### config.mk
export PLATFORM = asap7
export DESIGN_NAME = motion_sequencer
export DESIGN_NICKNAME = d
export VERILOG_FILES = /design/src/rtl/motion_sequencer.sv
export SDC_FILE = /design/constraint.sdc
export NUM_CORES = 1
export LEC_CHECK = 0
export BUFFER_PORTS_ARGS = -buffer_cell BUFx2_ASAP7_75t_R
export CAP_MARGIN = 25
export CELL_PAD_IN_SITES_DETAIL_PLACEMENT = 2
export CELL_PAD_IN_SITES_GLOBAL_PLACEMENT = 2
export CORE_MARGIN = 1
export CORE_UTILIZATION = 35
export CORNER = BC
export DETAILED_ROUTE_END_ITERATION = 12
export PLACE_DENSITY_LB_ADDON = 0.1
export SYNTH_ARGS = -nofsm -noshare
export SYNTH_HDL_FRONTEND = slang
export SYNTH_SLANG_ARGS = --single-unit
### constraint.sdc
# times in ps, capacitances in fF
create_clock -name clk -period 690 [get_ports clk]
set_input_delay 69 -clock clk [delete_from_list [all_inputs] [get_ports clk]]
set_output_delay 69 -clock clk [all_outputs]
set_load 10 [all_outputs]
### src/rtl/motion_sequencer.sv
// =============================================================================
// motion_sequencer
// -----------------------------------------------------------------------------
// Sits between the TMR-voted speed/direction commands and the motor driver.
// Ramps the applied speed toward the commanded speed one unit per ramp period,
// brakes to zero before any direction reversal, forces an emergency stop when
// every TMR lane is flagged faulty, and generates the drive PWM from the
// applied speed.
//
// Optional build macro: MOTION_SEQ_DWELL_EN
//   defined   : after braking to zero the sequencer waits dwell_t cycles at
//               zero speed (DWELL state) before latching the new direction.
//   undefined : no DWELL state and no dwell counter; the new direction is
//               latched on the same edge that braking reaches zero.
//
// Parameters
//   cmd_l        width of the speed/direction commands
//   def_dir_cmd  direction applied after reset
//   ramp_t       clock cycles per one-unit speed step (>= 2)
//   dwell_t      clock cycles held at zero before a reversal (>= 1)
//   pwm_div      clock cycles per PWM counter increment (>= 1)
//
// Ports
//   clk          system clock
//   rst          synchronous, active-high reset
//   speed_cmd_i  voted speed command (0 = stop)
//   dir_cmd_i    voted direction command
//   fault        per-lane TMR fault flags, 3'b111 = no trustworthy lane
//   speed_o      currently applied speed
//   dir_o        currently applied direction
//   pwm_o        drive PWM, duty = speed_o / 2^cmd_l
//   moving       high when speed_o != 0
//   state_o      FSM state code (IDLE=0 RUN=1 BRAKE=2 DWELL=3 ESTOP=4)
// =============================================================================
module motion_sequencer #(
    parameter int cmd_l       = 4,
    parameter int def_dir_cmd = 8,
    parameter int ramp_t      = 500_000,
    parameter int dwell_t     = 2_500_000,
    parameter int pwm_div     = 50
) (
    input  logic             clk,
    input  logic             rst,
    input  logic [cmd_l-1:0] speed_cmd_i,
    input  logic [cmd_l-1:0] dir_cmd_i,
    input  logic [2:0]       fault,
    output logic [cmd_l-1:0] speed_o,
    output logic [cmd_l-1:0] dir_o,
    output logic             pwm_o,
    output logic             moving,
    output logic [2:0]       state_o
);

`ifdef MOTION_SEQ_DWELL_EN
    typedef enum logic [2:0] {
        ST_IDLE  = 3'd0,
        ST_RUN   = 3'd1,
        ST_BRAKE = 3'd2,
        ST_DWELL = 3'd3,
        ST_ESTOP = 3'd4
    } state_t;
`else
    typedef enum logic [2:0] {
        ST_IDLE  = 3'd0,
        ST_RUN   = 3'd1,
        ST_BRAKE = 3'd2,
        ST_ESTOP = 3'd4
    } state_t;
`endif

    localparam int RAMP_W = (ramp_t > 1) ? $clog2(ramp_t) : 1;
    localparam int PRE_W  = (pwm_div > 1) ? $clog2(pwm_div) : 1;
    localparam logic [RAMP_W-1:0] RAMP_LAST = RAMP_W'(ramp_t - 1);
    localparam logic [PRE_W-1:0]  PRE_LAST  = PRE_W'(pwm_div - 1);
    localparam logic [cmd_l-1:0]  DEF_DIR   = cmd_l'(def_dir_cmd);

`ifdef MOTION_SEQ_DWELL_EN
    localparam int DWELL_W = (dwell_t > 1) ? $clog2(dwell_t) : 1;
    localparam logic [DWELL_W-1:0] DWELL_LAST = DWELL_W'(dwell_t - 1);
`endif

    // One +/-1 step toward the target, saturating at the target.
    function automatic logic [cmd_l-1:0] step_toward(input logic [cmd_l-1:0] cur,
                                                     input logic [cmd_l-1:0] target);
        if (cur < target)
            step_toward = cur + 1'b1;
        else if (cur > target)
            step_toward = cur - 1'b1;
        else
            step_toward = cur;
    endfunction

    // Decrement that saturates at zero.
    function automatic logic [cmd_l-1:0] dec_sat(input logic [cmd_l-1:0] cur);
        if (cur == '0)
            dec_sat = '0;
        else
            dec_sat = cur - 1'b1;
    endfunction

    state_t             state_q;
    state_t             state_d;
    logic [cmd_l-1:0]   speed_d;
    logic [cmd_l-1:0]   dir_d;
    logic [RAMP_W-1:0]  ramp_cnt;
    logic               ramp_tick;
    logic               ramp_clr;
    logic [PRE_W-1:0]   pre_cnt;
    logic               pre_tick;
    logic [cmd_l-1:0]   pwm_cnt;
    logic               all_faulty;

`ifdef MOTION_SEQ_DWELL_EN
    logic [DWELL_W-1:0] dwell_cnt;
    logic               dwell_clr;
    logic               dwell_done;
    assign dwell_done = (dwell_cnt == DWELL_LAST);
`endif

    assign all_faulty = (fault == 3'b111);
    assign ramp_tick  = (ramp_cnt == RAMP_LAST);
    assign pre_tick   = (pre_cnt == PRE_LAST);
    assign state_o    = state_q;

    // State register
    always_ff @(posedge clk) begin
        if (rst)
            state_q <= ST_IDLE;
        else
            state_q <= state_d;
    end

    // Next-state and next-speed/direction logic
    always_comb begin
        state_d  = state_q;
        speed_d  = speed_o;
        dir_d    = dir_o;
        ramp_clr = 1'b0;
`ifdef MOTION_SEQ_DWELL_EN
        dwell_clr = 1'b0;
`endif
        if (all_faulty) begin
            // Emergency stop overrides every other transition.
            state_d  = ST_ESTOP;
            speed_d  = '0;
            ramp_clr = 1'b1;
`ifdef MOTION_SEQ_DWELL_EN
            dwell_clr = 1'b1;
`endif
        end else begin
            case (state_q)
                ST_IDLE: begin
                    speed_d = '0;
                    if (speed_cmd_i != '0) begin
                        // Already at zero, so the new direction is safe to take.
                        dir_d    = dir_cmd_i;
                        state_d  = ST_RUN;
                        ramp_clr = 1'b1;
                    end
                end
                ST_RUN: begin
                    if (ramp_tick) begin
                        if (dir_cmd_i != dir_o) begin
                            state_d  = ST_BRAKE;
                            ramp_clr = 1'b1;
                        end else if (speed_o == '0 && speed_cmd_i == '0) begin
                            state_d = ST_IDLE;
                        end else begin
                            speed_d = step_toward(speed_o, speed_cmd_i);
                        end
                    end
                end
                ST_BRAKE: begin
                    if (ramp_tick) begin
                        if (dir_cmd_i == dir_o) begin
                            // Reversal withdrawn: resume ramping in the old direction.
                            state_d  = ST_RUN;
                            ramp_clr = 1'b1;
                        end else begin
                            speed_d = dec_sat(speed_o);
                            if (speed_d == '0) begin
`ifdef MOTION_SEQ_DWELL_EN
                                state_d   = ST_DWELL;
                                dwell_clr = 1'b1;
`else
                                dir_d = dir_cmd_i;
                                if (speed_cmd_i != '0) begin
                                    state_d  = ST_RUN;
                                    ramp_clr = 1'b1;
                                end else begin
                                    state_d = ST_IDLE;
                                end
`endif
                            end
                        end
                    end
                end
`ifdef MOTION_SEQ_DWELL_EN
                ST_DWELL: begin
                    speed_d = '0;
                    if (dwell_done) begin
                        dir_d = dir_cmd_i;
                        if (speed_cmd_i != '0) begin
                            state_d  = ST_RUN;
                            ramp_clr = 1'b1;
                        end else begin
                            state_d = ST_IDLE;
                        end
                    end
                end
`endif
                ST_ESTOP: begin
                    speed_d = '0;
                    // Re-arm only once the operator has commanded zero speed.
                    if (speed_cmd_i == '0)
                        state_d = ST_IDLE;
                end
                default: begin
                    state_d = ST_IDLE;
                    speed_d = '0;
                end
            endcase
        end
    end

    // Applied speed, direction and motion flag
    always_ff @(posedge clk) begin
        if (rst) begin
            speed_o <= '0;
            dir_o   <= DEF_DIR;
            moving  <= 1'b0;
        end else begin
            speed_o <= speed_d;
            dir_o   <= dir_d;
            moving  <= (speed_d != '0);
        end
    end

    // Ramp period counter, only advancing while the speed may change
    always_ff @(posedge clk) begin
        if (rst || ramp_clr)
            ramp_cnt <= '0;
        else if (state_q == ST_RUN || state_q == ST_BRAKE)
            ramp_cnt <= ramp_tick ? '0 : ramp_cnt + 1'b1;
        else
            ramp_cnt <= '0;
    end

`ifdef MOTION_SEQ_DWELL_EN
    // Dwell counter, only advancing while parked at zero before a reversal
    always_ff @(posedge clk) begin
        if (rst || dwell_clr)
            dwell_cnt <= '0;
        else if (state_q == ST_DWELL && !dwell_done)
            dwell_cnt <= dwell_cnt + 1'b1;
        else
            dwell_cnt <= '0;
    end
`endif

    // PWM prescaler, duty counter and registered comparator
    always_ff @(posedge clk) begin
        if (rst || all_faulty) begin
            pre_cnt <= '0;
            pwm_cnt <= '0;
            pwm_o   <= 1'b0;
        end else begin
            pre_cnt <= pre_tick ? '0 : pre_cnt + 1'b1;
            if (pre_tick)
                pwm_cnt <= pwm_cnt + 1'b1;
            pwm_o <= (pwm_cnt < speed_o);
        end
    end

endmodule

==> impl_metrics.csv, run 1 <==
group,metric,value,unit
status,status,"finished clean",
die,die_y,12.0,um
sta,slew_viol_final,0,
yosys,synthDistinctLibCells,30,
clocking,post-cts-setup-buffers,0,
sta,period_share,41.1,%
route,m2Wirelength,299,um
power_and_ir_drop,seqPwrFrac,45.2,%
power_and_ir_drop,leakagePower,24.9,nW
clocking,cts_resized,0,
route,drt_iter0_drc,46,
route,routed-via-count,2400,
finish,fill_cells,591,
power_and_ir_drop,peakVddDrop,1400,uV
finish,drive_above_1_share,35.1,%
route,vias_per_cell,6.61,
placement,io_buffers,25,
power_and_ir_drop,internal-power,0.158,mW
route,wl_m4,31,um
critical_path,crit_fanout,5,
clocking,cts_root_buf,"BUFx2",
route,antenna_left,0,
critical_path,critPathLaunchType,"register",
critical_path,critPathArrivalTime,318,ps
flow_run,cap_violations,0,
placement,place_area,37.8,um2
critical_path,crit_start,"ramp_cnt[2]",
critical_path,crit_chain,"OR5x1 > OR5x1 > OR3x1 > OR2x2 > OR3x2 > NOR2x1 > XNOR2x1 > AND2x4",
yosys,yosysSeqAreaShare,35.2,%
sta,skew,4.67,ps
global_route,grt_pass1_wl,1120,um
clocking,cts_tree,"done",
yosys,ys_warn_count,1,
critical_path,cp-end-kind,"register",
route,drt_wl_total,674,um
yosys,synth_area_per_cell,0.129,um2
power_and_ir_drop,swShare,33.2,%
placement,dp_hpwl,513,um
critical_path,path_class,"register to register",
power_and_ir_drop,power.share.combinational,25.8,%
worst_hold_path,min_from,"rst",
clocking,cts.path.max_buffers,2,
route,dr.pass1.iters,3,
clocking,cts.sink_count,42,
finish,fin_area,39.0,um2
critical_path,worstPathRequired,725,ps
placement,gp_congestion,0.525,
sta,setup_ws,407,ps
sta,rsz0062_at_grt,"no",
worst_hold_path,hold_class,"primary input to register",
placement,dp_slack,395,ps
yosys,yosys_register_bits,42,
yosys,netlist_area,34.7,um2
power_and_ir_drop,netSwitchingPower,0.0785,mW
clocking,clk_latency,43,ps
critical_path,r2r-start,"ramp_cnt[2]",
global_route,grt_pass1_vias,2406,
die,rows,36,
route,wl_per_cell,1.86,um
power_and_ir_drop,powerDensity,6060,nW/um2
die,pin_count,26,
critical_path,max_stage_delay,51,ps
finish,final_nets,303,
clocking,htreeDepth,2,
yosys,synth_top_area_cell,"DFFHQNx1",
sta,worstMarginPinSlew,100,ps
sta,period_minus_slack,283,ps
sta,fmax,3530,MHz
die,die-area,143,um2
sta,maxSlewHeadroom,68.7,%
sta,setup_viol,0,
yosys,synth_top_area_share,35.2,%
yosys,synth_area_leaders,"DFFHQNx1 (35%), AND3x1 (7.3%), XNOR2x2 (5.5%)",
critical_path,r2r_setup_slack,407,ps
die,start_util,36.0,%
yosys,synth_nets,283,
critical_path,crit_buf_inv,0,
clocking,ctsHoldBuffers,0,
route,wl_m3,321,um
yosys,syn-instance-count,270,
global_route,grt_usage,6.10,%
sta,hold_viol_final,0,
critical_path,cp_slowest_cell,"DFFHQNx1",
die,die_x,12.0,um
clocking,cts_made_buffers,5,
clocking,clk_pin_slew,36,ps
critical_path,cp_top_family,"simple AND/OR/NAND/NOR gates",
global_route,grt_max_degree,21,
sta,tns,0,ps
finish,diodes,0,
finish,area_delta_synth_final,12.3,%
critical_path,path_common_cell,"OR5x1",
route,drc,0,
global_route,grt_overflow,0,
die,coreArea,96.6,um2
power_and_ir_drop,clock_power_share,28.9,%
## sequential cells by signal, summed over array words and instances, names as in the netlist
signal,count
ramp_cnt,19
dir_o,4
pre_cnt,6
state_o,3
pwm_cnt,4
pwm_o,1
moving,1
speed_o,4
## through the flow
step | utilization (%) | power (mW) | instances | hold WS, ps
after floorplan | - | 0.165 | 270 | 44.2
after global placement | 39.1 | 0.172 | 355 | 45.3
after detailed placement | 39.1 | 0.172 | 355 | 46.2
after CTS | 40.4 | 0.238 | 363 | 39.2
after global routing | 40.4 | 0.243 | 363 | 38.1
final | 40.4 | 0.236 | 363 | 40.1
## synthesized netlist by cell type
cell / n
AND2x2: 17
AND2x4: 1
AND3x1: 29
AND4x1: 13
AND5x1: 6
AO211x2: 1
AO21x1: 9
AO221x1: 1
AO33x2: 1
AOI21x1: 5
BUFx2: 11
BUFx3: 1
DFFHQNx1: 42
INVx1: 21
MAJx2: 3
NAND2x1: 17
NOR2x1: 9
NOR3x1: 1
OA211x2: 7
OA21x2: 8
OA22x2: 1
OAI21x1: 10
OR2x2: 7
OR3x1: 15
OR3x2: 1
OR4x1: 5
OR5x1: 5
XNOR2x1: 1
XNOR2x2: 12
XOR2x2: 10
## worst reg2reg max path: cells and delay by family (launching register included)
family | cells | stage delay, ps
XOR/XNOR | 1 | 18
flip-flops | 1 | 51
AND/OR/NAND/NOR | 7 | 206
## layout make-up
| cell class | count | area (um2) | share of cell area (%) |
|---|---|---|---|
| clock inverter | 2 | 0.423 | 1.08 |
| sequential | 42 | 12.2 | 31.4 |
| tap | 72 | 2.10 | 5.38 |
| clock buffer | 6 | 0.802 | 2.06 |
| multi-input combinational | 195 | 20.7 | 53.0 |
| inverter | 21 | 0.919 | 2.36 |
| timing repair buffer | 25 | 1.82 | 4.67 |
## layer usage
metal	global-route usage, %	vias to the layer above	part of all wire [%]
M2	14.3	1329	44
M7	0	-	0
M3	12.1	60	48
M5	1.52	0	3.3
M6	0	0	0
M4	1.90	22	4.6
M1	-	989	-
## path summary, 6_finish.rpt
check | end | depth (start not counted)
max | ramp_cnt[18] | 8
min reg2reg | ramp_cnt[17] | 1
min | dir_o[3] | 2
max reg2reg | ramp_cnt[18] | 8
## logic make-up (layout without fill, tap and decap cells)
logic type / count (synthesis) / after routing / synth area share, %
adder cells (fa/ha/maj): 3 / 3 / 1.13
flip-flops: 42 / 42 / 35.2
XOR/XNOR: 23 / 23 / 10.7
buffers and inverters: 33 / 54 / 5.20
AO/OA/AOI/OAI: 43 / 43 / 13.9
AND/OR/NAND/NOR: 126 / 126 / 33.8
## cells in the final DEF, fill, tap and decap left out, types with 3 or more instances in the layout
cell type,Yosys,final
DFFHQNx1,42,42
BUFx2,11,30
AND3x1,29,29
INVx1,21,21
NAND2x1,17,17
AND2x2,17,17
OR3x1,15,15
AND4x1,13,13
XNOR2x2,12,12
OAI21x1,10,10
XOR2x2,10,10
NOR2x1,9,9
AO21x1,9,9
OA21x2,8,8
OA211x2,7,7
OR2x2,7,7
AND5x1,6,6
OR4x1,5,5
OR5x1,5,5
AOI21x1,5,5
MAJx2,3,3
## power groups by stage
stage	logic, mW	registers [mW]	clock network (mW)
floorplan	0.0574	0.107	0
detailed placement	0.0612	0.111	0
finish	0.0610	0.107	0.0684
global placement	0.0612	0.111	0
CTS	0.0614	0.107	0.0696
global route	0.0639	0.108	0.0719
No activity file was read; power rests on OpenSTA's default activity.
==> inputs of run 2 (changes only) <==
clock period = 300 ps   (was 690 ps; I/O delays follow)
==> run 2 against run 1 <==
  * Clock skew shrank 0.98 ps
  * Combinational power grew 130%
  * First-iteration DRC count shrank 78%
  * Sequential power grew 130%
  * Sequential share of layout area shrank 0.20 points
  * Setup slack lost 390 ps
  * Cell count grew 2.2%
  * Power grew 120%
  * Sequential cell count is the same
  * Utilization grew 0.26 points
  * Maximum frequency grew 1.3%
  * Critical endpoint is now dir_o[2]
==> impl_metrics.csv, run 2 (same netlist as run 1, synthesis figures left out) <==
group,metric,value,unit
route,m2Wirelength,297,um
critical_path,crit_fanout,8,
flow_run,cap_violations,0,
critical_path,r2r-end,"dir_o[2]",
power_and_ir_drop,peakVddDrop,2620,uV
critical_path,crit_chain,"OR4x1 > NOR2x1 > AND4x1 > AND5x1 > AOI21x1 > OR3x1 > NAND2x1 > OA211x2",
die,die-area,143,um2
clocking,cts_resized,0,
sta,slew_viol_final,0,
finish,area_delta_synth_final,13.0,%
finish,diodes,0,
power_and_ir_drop,clock_power_share,24.8,%
critical_path,r2r-start,"ramp_cnt[0]",
die,rows,36,
power_and_ir_drop,powerDensity,13100,nW/um2
finish,largest_register,"ramp_cnt",
critical_path,worstPathRequired,333,ps
route,drt_iter0_drc,10,
sta,skew,3.69,ps
sta,fmax,3570,MHz
worst_hold_path,hold_class,"primary input to register",
placement,placedCellCount,363,
clocking,clk_latency,41,ps
placement,io_buffers,25,
finish,fill_cells,603,
power_and_ir_drop,swShare,33.4,%
critical_path,r2r.worst_path.cells,8,
global_route,grt_max_degree,20,
placement,dp_slack,22.3,ps
sta,hold_viol_final,0,
critical_path,critPathArrivalTime,313,ps
critical_path,path_class,"register to register",
critical_path,crit_buf_inv,0,
finish,final_common_cell,"DFFHQNx1",
worst_hold_path,min_from,"rst",
clocking,cts_made_buffers,5,
die,coreArea,96.6,um2
finish,fin_area,39.2,um2
route,dr.pass1.iters,2,
route,wl_per_cell,1.85,um
sta,setup_ws,20.2,ps
die,die_y,12.0,um
die,pin_count,26,
power_and_ir_drop,netSwitchingPower,0.172,mW
sta,hold-worst-slack,2.06,ps
finish,drive_above_1_share,36.8,%
finish,postLayoutCoreUtil,40.6,%
global_route,grt_overflow,0,
route,drc,0,
die,die_x,12.0,um
power_and_ir_drop,total_power,0.513,mW
critical_path,cp_slowest_cell,"DFFHQNx1",
critical_path,cp-end-kind,"register",
critical_path,cp_top_family,"simple AND/OR/NAND/NOR gates",
finish,largest_register_ffs,19,
global_route,grt_pass1_wl,1120,um
finish,seq_area,12.2,um2
clocking,cts.sink_count,42,
finish,layout_common_cells,"DFFHQNx1 (42), BUFx2 (31), AND3x1 (29)",
finish,final_nets,311,
clocking,post-cts-setup-buffers,0,
clocking,cts_root_buf,"BUFx2",
sta,period_minus_slack,280,ps
finish,fin_cells,371,
sta,worstMarginPinSlew,59.5,ps
critical_path,max_stage_delay,55,ps
route,vias_per_cell,6.57,
clocking,ctsHoldBuffers,0,
status,status,"finished clean",
critical_path,critPathLaunchType,"register",
sta,tns,0,ps
worst_hold_path,min_path_cells,2,
sta,period_share,93.3,%
finish,reg.largest.list,"ramp_cnt: 19 flops, pre_cnt: 6 flops",
sta,rsz0062_at_grt,"no",
route,wl_m3,338,um
clocking,cts_tree,"done",
placement,place_area,38.5,um2
route,drt_wl_total,686,um
route,wl_m4,31,um
critical_path,r2r_setup_slack,20,ps
sta,setup_viol,0,
power_and_ir_drop,power.share.combinational,27.4,%
power_and_ir_drop,internal-power,0.342,mW
global_route,grt_usage,6.13,%
global_route,grt_pass1_vias,2429,
power_and_ir_drop,seqPwrFrac,47.8,%
die,start_util,36.0,%
clocking,htreeDepth,2,
placement,gp_congestion,0.540,
power_and_ir_drop,leakagePower,25.7,nW
clocking,clk_pin_slew,30,ps
worst_hold_path,hold_end,"dir_o[3]",
route,routed-via-count,2439,
route,antenna_left,0,
clocking,cts.path.max_buffers,2,
sta,maxSlewHeadroom,81.4,%
placement,dp_hpwl,534,um
finish,multi_input_area,20.7,um2
-- run 2: worst max-delay path by stage --
stage,slack (ps),cells after the start,endpoint,startpoint
CTS,21,8,dir_o[1],ramp_cnt[0]
global route,11,8,dir_o[1],ramp_cnt[0]
global placement,27,8,dir_o[0],ramp_cnt[0]
floorplan,29,8,ramp_cnt[18],ramp_cnt[0]
finish,20,8,dir_o[2],ramp_cnt[0]
detailed placement,22,8,dir_o[2],ramp_cnt[0]
-- run 2: final cells by class --
cell class | count | share of cell area (%)
Clock buffer | 7 | 1.71
Clock inverter | 1 | 0.260
Multi-Input combinational cell | 195 | 52.7
Timing Repair Buffer | 33 | 6.43
Inverter | 21 | 2.34
Tap cell | 72 | 5.35
Sequential cell | 42 | 31.2
-- run 2: power groups by stage --
stage          registers [mW]  logic (mW)  clock network [mW]
2_1_floorplan           0.247       0.132                   0
3_3_place_gp            0.254       0.141                   0
5_1_grt                 0.247       0.147               0.135
3_5_place_dp            0.254       0.142                   0
6_report                0.246       0.141               0.127
4_1_cts                 0.246       0.142               0.129
-- run 2: metal layers --
| layer | up-vias | share of wire, % | GRT usage (%) |
|---|---|---|---|
| M5 | 0 | 2.8 | 1.55 |
| M2 | 1348 | 43 | 13.7 |
| M7 | - | 0 | 0 |
| M6 | 0 | 0 | 0 |
| M4 | 18 | 4.5 | 1.73 |
| M1 | 1005 | - | - |
| M3 | 68 | 49 | 12.8 |
-- run 2: worst register-to-register path, delay by kind of cell, from the launching register on --
kind,cells,stage delay [ps]
AO/OA/AOI/OAI,2,28
flip-flops,1,55
AND/OR/NAND/NOR,6,189
